===== src/rtl/fifo_rd_ctrl.sv =====
// fifo_rd_ctrl: read-side burst controller for the project FIFO.
// Drains a requested number of words into a 2-entry in-order buffer drained by valid/ready.
module fifo_rd_ctrl #(
  parameter int WIDTH     = 8,
  parameter int FIFO_SIZE = 16,
  parameter int CNT_WIDTH = $clog2(FIFO_SIZE) + 1
) (
  input  logic                 clk,
  input  logic                 res,
  input  logic                 start,
  input  logic [CNT_WIDTH-1:0] num_reads,
  input  logic                 fifo_empty,
  input  logic [WIDTH-1:0]     fifo_rdata,
  output logic                 fifo_rd_en,
  output logic [WIDTH-1:0]     out_data,
  output logic                 out_valid,
  input  logic                 out_ready,
  output logic                 busy,
  output logic                 done,
  output logic [CNT_WIDTH-1:0] rd_count
);

  typedef enum logic [1:0] {
    IDLE  = 2'd0,
    READ  = 2'd1,
    DRAIN = 2'd2
  } state_t;

  localparam logic [CNT_WIDTH-1:0] MaxLen  = CNT_WIDTH'(FIFO_SIZE);
  localparam logic [CNT_WIDTH-1:0] CntZero = {CNT_WIDTH{1'b0}};
  localparam logic [CNT_WIDTH-1:0] CntOne  = {{(CNT_WIDTH-1){1'b0}}, 1'b1};

  state_t               state_q, state_d;
  logic [CNT_WIDTH-1:0] len_q, len_d;
  logic [CNT_WIDTH-1:0] issued_q, issued_d;
  logic [CNT_WIDTH-1:0] rd_count_q, rd_count_d;
  logic [1:0]           occ_q, occ_d;
  logic                 inflight_q, inflight_d;
  logic                 done_q, done_d;
  logic [WIDTH-1:0]     buf0_q, buf0_d;
  logic [WIDTH-1:0]     buf1_q, buf1_d;

  logic                 valid_s;
  logic                 pop_s;
  logic                 rd_en_s;
  logic [2:0]           room_s;
  logic [CNT_WIDTH-1:0] clamp_s;
  logic [WIDTH-1:0]     head_s;

  // Handshake, read-issue decode and output head selection
  always_comb begin
    valid_s = (occ_q != 2'd0) || inflight_q;
    pop_s   = valid_s && out_ready;
    room_s  = {1'b0, occ_q} + {2'b00, inflight_q} - {2'b00, pop_s};
    if (num_reads > MaxLen) begin
      clamp_s = MaxLen;
    end else begin
      clamp_s = num_reads;
    end
    if (state_q == READ) begin
      rd_en_s = !fifo_empty && (issued_q < len_q) && (room_s < 3'd2);
    end else begin
      rd_en_s = 1'b0;
    end
    // An empty buffer with a word in flight forwards the FIFO data directly,
    // giving one-cycle read latency without an extra stage.
    if ((occ_q == 2'd0) && inflight_q) begin
      head_s = fifo_rdata;
    end else begin
      head_s = buf0_q;
    end
  end

  // Buffer, counters and burst FSM next-state
  always_comb begin
    state_d    = state_q;
    len_d      = len_q;
    done_d     = 1'b0;
    buf0_d     = buf0_q;
    buf1_d     = buf1_q;
    inflight_d = rd_en_s;
    issued_d   = rd_en_s ? (issued_q + CntOne) : issued_q;
    rd_count_d = pop_s ? (rd_count_q + CntOne) : rd_count_q;

    case ({inflight_q, pop_s})
      2'b10:   occ_d = occ_q + 2'd1;
      2'b01:   occ_d = occ_q - 2'd1;
      default: occ_d = occ_q;
    endcase

    case (occ_q)
      2'd0: begin
        if (inflight_q && !pop_s) begin
          buf0_d = fifo_rdata;
        end else begin
          buf0_d = buf0_q;
        end
      end
      2'd1: begin
        if (inflight_q && pop_s) begin
          buf0_d = fifo_rdata;
        end else if (inflight_q) begin
          buf1_d = fifo_rdata;
        end else begin
          buf1_d = buf1_q;
        end
      end
      2'd2: begin
        if (pop_s) begin
          buf0_d = buf1_q;
        end else begin
          buf0_d = buf0_q;
        end
      end
      default: begin
        buf0_d = buf0_q;
        buf1_d = buf1_q;
      end
    endcase

    case (state_q)
      IDLE: begin
        if (start) begin
          if (clamp_s != CntZero) begin
            len_d      = clamp_s;
            issued_d   = CntZero;
            rd_count_d = CntZero;
            state_d    = READ;
          end else begin
            done_d = 1'b1;
          end
        end else begin
          state_d = IDLE;
        end
      end
      READ: begin
        if (issued_d == len_q) begin
          state_d = DRAIN;
        end else begin
          state_d = READ;
        end
      end
      DRAIN: begin
        // Finish on the edge of the last pop so done lands right after it.
        if ((occ_d == 2'd0) && !inflight_d) begin
          state_d = IDLE;
          done_d  = 1'b1;
        end else begin
          state_d = DRAIN;
        end
      end
      default: begin
        state_d = IDLE;
      end
    endcase
  end

  // State and datapath registers
  always_ff @(posedge clk or negedge res) begin
    if (!res) begin
      state_q    <= IDLE;
      len_q      <= CntZero;
      issued_q   <= CntZero;
      rd_count_q <= CntZero;
      occ_q      <= 2'd0;
      inflight_q <= 1'b0;
      done_q     <= 1'b0;
      buf0_q     <= {WIDTH{1'b0}};
      buf1_q     <= {WIDTH{1'b0}};
    end else begin
      state_q    <= state_d;
      len_q      <= len_d;
      issued_q   <= issued_d;
      rd_count_q <= rd_count_d;
      occ_q      <= occ_d;
      inflight_q <= inflight_d;
      done_q     <= done_d;
      buf0_q     <= buf0_d;
      buf1_q     <= buf1_d;
    end
  end

  assign fifo_rd_en = rd_en_s;
  assign out_valid  = valid_s;
  assign out_data   = head_s;
  assign busy       = (state_q != IDLE);
  assign done       = done_q;
  assign rd_count   = rd_count_q;

endmodule

===== config.mk =====
export PLATFORM = ihp-sg13g2
export DESIGN_NAME = fifo_rd_ctrl
export DESIGN_NICKNAME = d
export VERILOG_FILES = /design/src/rtl/fifo_rd_ctrl.sv
export SDC_FILE = /design/constraint.sdc
export NUM_CORES = 1
export LEC_CHECK = 0
export ABC_CLOCK_PERIOD_IN_PS = 3400
export CAP_MARGIN = 20
export CORE_ASPECT_RATIO = 1.2
export CORE_MARGIN = 24
export CORE_UTILIZATION = 57
export CTS_BUF_LIST = sg13g2_buf_4
export CTS_CLUSTER_DIAMETER = 100
export DETAILED_ROUTE_END_ITERATION = 8
export DONT_BUFFER_PORTS = 1
export GPL_TIMING_DRIVEN = 0
export PLACE_DENSITY = 0.76
export SYNTH_ARGS = -nofsm -noshare
export SYNTH_HDL_FRONTEND = slang
export SYNTH_SLANG_ARGS = --single-unit

===== constraint.sdc =====
create_clock -name clk -period 3.4 [get_ports clk]
set_clock_uncertainty 0.15 [all_clocks]
set_input_delay 0.68 -clock clk [delete_from_list [all_inputs] [get_ports clk]]
set_output_delay 0.68 -clock clk [all_outputs]
set_load 0.01 [all_outputs]

Word-level counts from Yosys, hierarchy flattened:

Cells that the tools add are included.
W data, S select, Z words.

* add/sub/neg operators: 6
* $lt $le $gt $ge: 3
* eq/ne operators: 11
* mux-type cells: 25
* bitwise logic cells: 1
* reduce and logical (&&, ||, !) cells: 21

Operators with widths (number)
* $mux W5: 9
* $mux W8: 4
* $pmux W8 S3: 1
* $add A5 B1 Y5 const B: 2
* $mux W2: 4
* $logic_and A1 B1 Y1: 7
* $eq A2 B1 Y1 const B: 3
* $eq A2 B2 Y1 const B: 3
* $logic_not A2 Y1: 3
* $pmux W2 S3: 1
* $reduce_and A3 Y1: 2
* $eq A5 B5 Y1: 1
* $gt A5 B5 Y1 const B: 1
* $lt A5 B5 Y1: 1
* $reduce_bool A5 Y1: 1
* $mux W1: 4
* $ne A2 B2 Y1 const B: 2
* $pmux W2 S2: 1
* $reduce_and A4 Y1: 1
* $reduce_bool A2 Y1: 2
* $add A2 B1 Y3: 1
* $logic_not A1 Y1: 3
* $lt A3 B2 Y1 const B: 1
* $ne A3 B3 Y1 const B: 1
* 8 further kinds: 8

* flip-flop bits (word level): 37
* input bits: 18
* output and inout bits: 17
* logic and storage cells: 76

Depth between registers and ports, before layout:

Gate-level depths: netlist of the first run.

* depth after elaboration: 11
* gate-level depth with buffers: 8
* depth with buffers taken out: 7

Least setup slack after synthesis of the first run:

No wires, ideal clock.

* path kind: input to output
* start: in out_ready
* end: out fifo_rd_en
* arrival: 1.230 ns
* data required time: 2.570 ns
* path slack: 1.340 ns
* stages: 4
* path buffers: 0
* cell sequence: nand2b_1 > and2_1 > a21o_1 > nor3_2

* cells in the longest elaborated chain, start to end: 5

RTL lines
* start, declared: line 17 `input logic out_ready,`
* $logic_and A1 B1 Y1: line 53 `pop_s = valid_s && out_ready;`
* $sub A3 B1 Y3: line 54 `room_s = {1'b0, occ_q} + {2'b00, inflight_q} - {2'b00, pop_s};`
* $lt A3 B2 Y1: line 61 `rd_en_s = !fifo_empty && (issued_q < len_q) && (room_s < 3'd2);`
* $logic_and A1 B1 Y1: line 61
* $mux W1: line 60 `if (state_q == READ) begin`
* end, declared: line 14 `output logic fifo_rd_en,`

No other way between the ends.

Final worst setup path of the first run:

* start: reg occ_q[1]
* end: out out_data[5]

* cells in the longest elaborated chain, start to end: 3

RTL lines
* start, declared: line 37 `logic [1:0] occ_q, occ_d;`
* start signal, assigned: line 165 `occ_q <= 2'd0;`
* start signal, assigned: line 175 `occ_q <= occ_d;`
* $logic_not A2 Y1: line 67 `if ((occ_q == 2'd0) && inflight_q) begin`
* $logic_and A1 B1 Y1: line 67
* $mux W8: line 67
* end, declared: line 15 `output logic [WIDTH-1:0] out_data,`

No other way between the ends.

==> out/results.ini, run 1 <==
[outcome]
status = finished, final reports clean

[place]
postPlaceCellArea_um2 = 3770
pre_cts_ws_ns = 1.10
port-buffer-count = 0
dp_hpwl_um = 4910
gp_congestion = 0.487

[floorplan]
die_x_um = 122
die_area_um2 = 16600
rows = 22
core_um2 = 6110
initial_utilization_pct = 61.0
die_h_um = 137
io_pins = 35
tap_cells = 0

[drt]
routed-wl-metal3_um = 2470
wl_metal4_um = 275
num_vias = 1575
drc = 0
dr.pass1.iters = 4
wl_metal2_um = 3620
ant_nets = 0
via_per_inst = 6.70
drt_wl_total_um = 6360
first_iter_violations = 168
avgRoutedWirePerCell_um = 27.1

[job]
cap_violations = 0

[cells_and_area]
design_area_um2 = 3910
drive_gt1_share_pct = 8.09
antenna_cells = 0
fill_cells = 296
nNetsFinal = 252
area_delta_synth_final_pct = 5.12

[clock_tree]
numCtsBuffers = 9
root_buffer = buf_4
clk_latency_ns = 0.22
clk_pin_slew_worst_paths_ns = 0.04
ctsHtreeMaxLevel = 3
cts_resized = 0
clock_path_buffers = 2
postCtsHoldBufs = 0
clock-sinks = 37
cts_setup_buffers = 0
cts_tree = built

[timing]
drv_slew = 0
drv_fanout = 0
hold_viol = 0
slew_headroom_pct = 79.4
setup_tns_ns = 0
period_share_pct = 65.9
tightest_slew_ns = 0.517
rsz0062_at_grt = false
max_clock_freq_mhz = 446
post-route-min-period_ns = 2.24
setup_ws_ns = 1.16
setup_viol = 0

[grt]
overflow = 0
grt_first_pass_wirelength_um = 10300
grt_usage_pct = 5.74
grt_max_degree = 38
grt_pass1_vias = 1597
antenna_found_initial = 0

[yosys]
synthesis.area_um2 = 3720
synth-seq-area-share_pct = 48.7
synthCells = 217
ys_warn_count = 1
synth_fp_nets = 235
ys_ff_latch = 37
syn_avg_cell_area_um2 = 17.2
yosysUniqueCellTypes = 30

[setup_path]
crit_path_start_kind = flop
crit_arrival_ns = 1.41
cp.required_ns = 2.57
crit_path_max_fanout = 8
end_kind = output pin
worstSetupPathType = flop to output pin

[pwr]
peakVddDrop_v = 0.00296
leakage_nw = 158
p_per_area_nw_per_um2 = 426

[hold_path]
worstHoldPathType = flop to flop

==> power breakdown <==
part	switching (mW)	internal, mW
Combinational	0.276	0.267
Sequential	0.0874	0.837
Clock	0.100	0.0995
==> final cells by class <==
| cell class | instances | area (um^2) | area share [%] |
|---|---|---|---|
| Timing Repair Buffer | 6 | 43.5 | 1.11 |
| Buffer | 6 | 50.8 | 1.30 |
| Sequential cell | 37 | 1810 | 46.3 |
| Clock inverter | 3 | 16.3 | 0.417 |
| Multi-Input combinational cell | 167 | 1820 | 46.5 |
| Inverter | 7 | 38.1 | 0.974 |
| Clock buffer | 9 | 131 | 3.34 |
==> registers in the layout, summed over array words and instances (netlist names) <==
register / count
buf0_q: 8
buf1_q: 8
issued_q: 5
len_q: 5
rd_count: 5
occ_q: 2
state_q: 2
done: 1
inflight_q: 1
==> layout by cell type (no fill, tap or decap), types with 6 or more instances in the layout <==
cell type / count
nand2_1: 18
buf_1: 11
o21ai_1: 16
mux2_1: 22
inv_1: 10
a21oi_1: 12
nor2_1: 20
buf_4: 10
xor2_1: 6
dfrbpq_1: 37
nor2b_1: 19
nand2b_1: 6
nand3_1: 6
==> Yosys cell counts (all sizes together) <==
| library cell | instances | share of area (%) |
|---|---|---|
| a21o | 5 | 1.7 |
| nand3b | 3 | 1.0 |
| nand4 | 1 | 0.29 |
| nor2 | 20 | 3.9 |
| nand2b | 6 | 1.5 |
| a221oi | 2 | 0.78 |
| mux2 | 24 | 12 |
| xor2 | 6 | 2.3 |
| nor2b | 24 | 6.3 |
| o21ai | 16 | 3.9 |
| or3 | 2 | 0.73 |
| buf | 6 | 1.4 |
| xnor2 | 5 | 1.9 |
| and4 | 1 | 0.39 |
| inv | 7 | 1.0 |
| nor4 | 2 | 0.58 |
| dfrbpq | 37 | 49 |
| and2 | 3 | 0.73 |
| a21oi | 12 | 2.9 |
| a22oi | 2 | 0.58 |
| nor3 | 6 | 1.7 |
| nand3 | 6 | 1.5 |
| or4 | 1 | 0.39 |
| or2 | 2 | 0.49 |
| nand2 | 18 | 3.5 |
==> worst paths after layout <==
| check | start | end | slack, ns | depth (start not counted) |
|---|---|---|---|---|
| worst max-delay path | occ_q[1] | out_data[5] | 1.16 | 5 |
| worst min-delay path | buf0_q[5] | buf0_q[5] | 0.14 | 2 |
| worst max register to register | len_q[0] | state_q[1] | 1.48 | 8 |
| worst min register to register | buf0_q[5] | buf0_q[5] | 0.14 | 2 |
| max in group asynchronous | res | occ_q[1] | 2.66 | 0 |
| min in group asynchronous | res | done | 0.41 | 0 |
==> logic make-up after synthesis <==
family                 share of synthesized area, %
XOR/XNOR                                       4.29
AO/OA/AOI/OAI                                  9.89
flip-flops                                     48.7
AND/OR/NAND/NOR                                23.0
multiplexers                                   11.8
buffers and inverters                          2.39
==> layer usage <==
metal	up-vias	part of all wire, %	GRT usage, %
Metal4	0	4.3	0.0576
Metal5	-	0	0
Metal2	723	57	16.2
Metal1	808	-	-
Metal3	44	39	7.75
==> worst max-delay path: stages (launching register included) <==
cell      delay [ns]
dfrbpq_1        0.17
buf_4           0.07
buf_1           0.13
nand2b_1        0.13
nor2_1          0.39
mux2_1          0.29
==> per-stage QoR <==
| stage | utilization [%] | cells | hold slack (ns) | power [mW] |
|---|---|---|---|---|
| global route | 64.1 | 235 | 0.152 | 1.77 |
| finish | 64.1 | 235 | 0.137 | 1.67 |
| global placement | 61.0 | 217 | 0.122 | 1.43 |
| floorplan | - | 217 | 0.112 | 1.34 |
| detailed placement | 61.7 | 223 | 0.127 | 1.48 |
| CTS | 64.1 | 235 | 0.139 | 1.68 |
Power figures use the tool's default switching activity.
==> run 2: changes to the inputs <==
--- a/config.mk
+++ b/config.mk
@@ -5,7 +5,7 @@
 export SDC_FILE = /design/constraint.sdc
 export NUM_CORES = 1
 export LEC_CHECK = 0
-export ABC_CLOCK_PERIOD_IN_PS = 3400
+export ABC_CLOCK_PERIOD_IN_PS = 1800
 export CAP_MARGIN = 20
 export CORE_ASPECT_RATIO = 1.2
 export CORE_MARGIN = 24
@@ -15,7 +15,7 @@
 export DETAILED_ROUTE_END_ITERATION = 8
 export DONT_BUFFER_PORTS = 1
 export GPL_TIMING_DRIVEN = 0
-export PLACE_DENSITY = 0.76
+export PLACE_DENSITY = 0.79
 export SYNTH_ARGS = -nofsm -noshare
 export SYNTH_HDL_FRONTEND = slang
 export SYNTH_SLANG_ARGS = --single-unit
==> constraint.sdc (replaced) <==
create_clock -name clk -period 1.8 [get_ports clk]
set_clock_uncertainty 0.15 [all_clocks]
set_input_delay 0.36 -clock clk [delete_from_list [all_inputs] [get_ports clk]]
set_output_delay 0.36 -clock clk [all_outputs]
set_load 0.01 [all_outputs]
==> out/results.ini, run 2 (same netlist as run 1, synthesis figures left out) <==
[pwr]
p_int_mw = 2.40
clockPowerShare_pct = 11.4
swShare_pct = 27.8
power_mw = 3.33
pwr-share-seq_pct = 53.1
pwr-share-comb_pct = 35.5
peakVddDrop_v = 0.00495
p_per_area_nw_per_um2 = 805
leakage_nw = 146
netSwitchingPower_mw = 0.924

[drt]
routed-wl-metal3_um = 2580
avgRoutedWirePerCell_um = 27.1
ant_nets = 0
num_vias = 1627
first_iter_violations = 156
dr.pass1.iters = 4
drt_wl_total_um = 6830
wl_metal4_um = 350
via_per_inst = 6.46
drc = 0
wl_metal2_um = 3900

[setup_path]
worstReg2RegEnd = state_q[1]
crit_arrival_ns = 1.70
r2r_slack_ns = 0.06
crit_start = state_q[0]
cp.required_ns = 1.76
r2r-start = state_q[0]
end_kind = flop
r2r_cells = 8
crit_path_start_kind = flop
crit_path_max_fanout = 4
worstSetupPathType = flop to flop
cp-endpoint = state_q[1]

[grt]
grt_first_pass_wirelength_um = 10100
antenna_found_initial = 0
grt_pass1_vias = 1607
overflow = 0
grt_max_degree = 38
grt_usage_pct = 5.59

[outcome]
status = finished, final reports clean

[place]
gp_congestion = 0.470
pre_cts_ws_ns = -0.199
port-buffer-count = 0
postPlaceCellArea_um2 = 3770
dp_hpwl_um = 4770

[cells_and_area]
area_delta_synth_final_pct = 11.0
drive_gt1_share_pct = 15.9
nNetsFinal = 269
design_area_um2 = 4130
antenna_cells = 0
final_common_cell = dfrbpq_1
final_cell_mix = 26 x dfrbpq_1, 25 x buf_1, 22 x mux2_1
top_regs = buf0_q x8, buf1_q x8

[timing]
period_share_pct = 96.8
post-route-min-period_ns = 1.74
drv_slew = 0
drv_fanout = 0
setup_ws_ns = 0.0579
max_clock_freq_mhz = 574
hold_viol = 0
slew_headroom_pct = 78.5
setup_viol = 0
setup_tns_ns = 0
rsz0062_at_grt = true
tightest_slew_ns = 0.539

[clock_tree]
clk_pin_slew_worst_paths_ns = 0.04
root_buffer = buf_4
clock_path_buffers = 2
clock-sinks = 37
numCtsBuffers = 9
ctsHtreeMaxLevel = 3
clk_latency_ns = 0.22
postCtsHoldBufs = 0
cts_tree = built

[floorplan]
die_x_um = 122
core_um2 = 6110
initial_utilization_pct = 61.0
die_area_um2 = 16600
rows = 22
tap_cells = 0
io_pins = 35
die_h_um = 137

[hold_path]
worstHoldPathType = input pin to async pin

[job]
cap_violations = 0

==> run 2: cell types whose count changed in the layout (fill, tap and decap cells not counted), sizes merged <==
cell,delta
buf,+17
==> run 2: critical path, stage by stage (launching register included) <==
cell	delay, ns
dfrbpq_2	0.19
nor2b_2	0.11
nand3b_1	0.12
a21o_1	0.16
nor3_2	0.19
buf_8	0.14
mux2_2	0.17
a221oi_1	0.23
a21o_1	0.16
==> run 2: routing by layer <==
metal	vias to the layer above	global-route usage, %	part of all wire, %
Metal4	2	0.490	5.1
Metal5	-	0	0.029
Metal3	59	8.08	38
Metal1	841	-	-
Metal2	725	14.6	57
==> run 2: stage by stage <==
step	hold WS (ns)	instances	utilization, %
floorplan	0.112	217	-
global placement	0.121	217	61.0
detailed placement	0.125	223	61.7
CTS	0.0896	236	64.7
global route	0.0728	252	67.6
finish	0.0847	252	67.6
==> run 2: repair_timing <==
action                                  4_1_cts  5_1_grt
resized for setup                             6       20
endpoints found under the setup margin       10       10
gates cloned                                  0        0
pin swaps                                     2        7
setup buffers                                 1       17
==> run 2: power groups by stage <==
stage	clock [mW]	sequential, mW	combinational [mW]
floorplan	0	1.71	0.824
global placement	0	1.75	0.968
detailed placement	0	1.77	1.01
CTS	0.387	1.76	1.06
global route	0.421	1.80	1.31
finish	0.378	1.77	1.18
==> run 2: layout make-up <==
| class | count | area (um^2) |
|---|---|---|
| inverters | 7 | 39.9 |
| repair buffers | 24 | 225 |
| clock buffers | 9 | 131 |
| fillers | 297 | 1980 |
| clock inverters | 3 | 16.3 |
| multi-input cells | 167 | 1850 |
| flip-flops and latches | 37 | 1830 |
| plain buffers | 5 | 36.3 |
==> run 2: worst min path at each step <==
stage / cells after the start / end
after floorplan: 2 / buf0_q[0]
after global placement: 2 / buf0_q[3]
after detailed placement: 2 / buf0_q[1]
after CTS: 0 / rd_count[4]
after global routing: 0 / rd_count[4]
final: 0 / rd_count[4]
==> run 3: changes to the inputs <==
--- a/config.mk
+++ b/config.mk
@@ -5,6 +5,7 @@
 export SDC_FILE = /design/constraint.sdc
 export NUM_CORES = 1
 export LEC_CHECK = 0
+export ABC_AREA = 1
 export ABC_CLOCK_PERIOD_IN_PS = 1800
 export CAP_MARGIN = 20
 export CORE_ASPECT_RATIO = 1.2
@@ -15,7 +16,7 @@
 export DETAILED_ROUTE_END_ITERATION = 8
 export DONT_BUFFER_PORTS = 1
 export GPL_TIMING_DRIVEN = 0
-export PLACE_DENSITY = 0.79
+export PLACE_DENSITY = 0.8
 export SYNTH_ARGS = -nofsm -noshare
 export SYNTH_HDL_FRONTEND = slang
 export SYNTH_SLANG_ARGS = --single-unit
==> out/results.ini, run 3 <==
[clock_tree]
ctsHtreeMaxLevel = 3
postCtsHoldBufs = 0
cts_tree = built
clock_path_buffers = 2
clock-sinks = 37
numCtsBuffers = 9
clk_latency_ns = 0.22
clk_pin_slew_worst_paths_ns = 0.04
root_buffer = buf_4

[pwr]
pwr-share-seq_pct = 58.4
swShare_pct = 29.6
p_per_area_nw_per_um2 = 778
clockPowerShare_pct = 12.8
leakage_nw = 153
peakVddDrop_v = 0.00521
p_int_mw = 2.06
netSwitchingPower_mw = 0.867
pwr-share-comb_pct = 28.8

[floorplan]
die_area_um2 = 16100
rows = 22
io_pins = 35
die_h_um = 134
tap_cells = 0
core_um2 = 5950
initial_utilization_pct = 59.6
die_x_um = 120

[timing]
slew_headroom_pct = 92.8
max_clock_freq_mhz = 602
period_share_pct = 92.3
drv_fanout = 0
setup_ws_ns = 0.139
drv_slew = 0
tightest_slew_ns = 0.181
post-route-min-period_ns = 1.66
hold_viol = 0
setup_viol = 0

[grt]
grt_first_pass_wirelength_um = 9550
grt_usage_pct = 5.50
grt_max_degree = 38
overflow = 0
grt_pass1_vias = 1559
antenna_found_initial = 0

[setup_path]
crit_buf_inv = 2
worstSetupPathType = flop to output pin
critPathMaxStageDelay_ns = 0.25
crit_path_start_kind = flop
crit_arrival_ns = 1.15
cpMaxStageDelayCell = dfrbpq_1
crit_start = occ_q[0]
crit_path_cell_trace = nor2_2 -> nand2_2 -> buf_1 -> buf_2 -> o21ai_1
worstReg2RegEnd = state_q[0]
crit_path_max_fanout = 8
r2r_cells = 14
critical_path.top_delay_family = flip-flops
end_kind = output pin
cp.required_ns = 1.29
r2r_slack_ns = 0.18
r2r-start = occ_q[1]

[place]
pre_cts_ws_ns = 0.107
port-buffer-count = 0
dp_hpwl_um = 4670
postPlaceCellArea_um2 = 3580
gp_congestion = 0.492

[yosys]
yosysUniqueCellTypes = 22
synth_most_common_cell = nand2_1
ys_ff_latch = 37
yosys-top-cells-count = 65 x nand2_1, 37 x dfrbpq_1, 31 x o21ai_1, 24 x nor2_1, 22 x inv_1
yosysTopAreaCellShare_pct = 51.2
muxShareOfSynthArea_pct = 0
synth_comb_area_leader = simple AND/OR/NAND/NOR gates
synth_fp_nets = 267
synth_top_cell_by_area = dfrbpq_1
synth_xor_area_share_pct = 1.23
synth-compound-area-share_pct = 12.2
ys.flop_type = dfrbpq_1
synth-seq-area-share_pct = 51.2
synth_simple_gate_area_share_pct = 28.6
synth_area_leaders = dfrbpq_1 51%, nand2_1 13%, o21ai_1 7.9%
synthCells = 249
ys_warn_count = 1
synthesis.area_um2 = 3540
syn_avg_cell_area_um2 = 14.2

[cells_and_area]
design_area_um2 = 3760
nNetsFinal = 286
drive_gt1_share_pct = 13.0
top_regs = buf0_q x8, buf1_q x8
regArea_um2 = 1810
final_cell_mix = 63 x nand2_1, 37 x dfrbpq_1, 31 x o21ai_1
fill_cells = 318
antenna_cells = 0
fin_util_pct = 63.3
final_common_cell = nand2_1
multi_input_area_um2 = 1500
area_delta_synth_final_pct = 6.20

[drt]
routed-wl-metal3_um = 2340
drc = 0
first_iter_violations = 137
ant_nets = 0
dr.pass1.iters = 4
wl_metal2_um = 3540
via_per_inst = 5.89
num_vias = 1585
avgRoutedWirePerCell_um = 22.4
drt_wl_total_um = 6010
wl_metal4_um = 130

[outcome]
status = finished, final reports clean

[hold_path]
worstHoldPathType = input pin to async pin

[job]
cap_violations = 0

## run 3: cell types whose count changed in the layout (fill, tap and decap cells not counted), sizes merged, moves of 5 or more
| cell | delta |
|---|---|
| a21o | -5 |
| xor2 | -6 |
| nand2 | +52 |
| o21ai | +15 |
| mux2 | -24 |
| nor2b | -20 |
| inv | +24 |
| buf | -15 |
| nor2 | +7 |
## run 3: repair_timing
item	CTS	global route
setup endpoints to repair	6	7
setup buffers	0	3
resized for setup	1	3
pin swaps	0	2
## run 3: how the worst max path moves through the flow
stage,to,cells after the start,slack (ns)
floorplan,state_q[0],11,0.28
global placement,state_q[0],12,0.13
detailed placement,state_q[0],12,0.11
CTS,out_data[5],5,0.009
global route,out_data[2],5,-0.002
finish,out_data[2],5,0.14
## run 3: cell families (layout without fill, tap and decap cells)
family	count (synthesis)	after routing
xor gates and xnor gates	3	3
DFF	37	37
buffers and inverters	37	57
and+or+nand+nor	125	125
AOI/OAI and AO/OA	47	47
## run 3: cell type report
cell class                 instances  area share (%)
clock buffer                       9            3.47
sequential                        37            48.2
inverter                          31            5.21
clock inverter                     3           0.434
buffer                             6            1.16
multi-input combinational        175            39.9
timing repair buffer               8            1.64
## run 3: metrics by stage
step / power (mW) / hold slack (ns) / instances / TNS [ns]
after floorplan: 2.36 / 0.120 / 249 / 0
after global placement: 2.52 / 0.131 / 249 / 0
after detailed placement: 2.57 / 0.136 / 254 / 0
after CTS: 2.95 / 0.0799 / 266 / 0
after global routing: 3.14 / 0.0683 / 269 / -0.00192
final: 2.93 / 0.0855 / 269 / 0
## run 3: routing by layer
layer   track usage, %  part of all wire [%]  vias to the layer above
Metal5               0                     0                        -
Metal2            15.1                    59                      693
Metal1               -                     -                      865
Metal3            7.74                    39                       27
Metal4               0                   2.2                        0
## run 3: power by group through the flow
stage	registers (mW)	clock network (mW)	logic, mW
3_5_place_dp	1.72	0	0.846
2_1_floorplan	1.68	0	0.672
6_report	1.71	0.374	0.844
3_3_place_gp	1.71	0	0.807
5_1_grt	1.74	0.420	0.981
4_1_cts	1.71	0.386	0.857
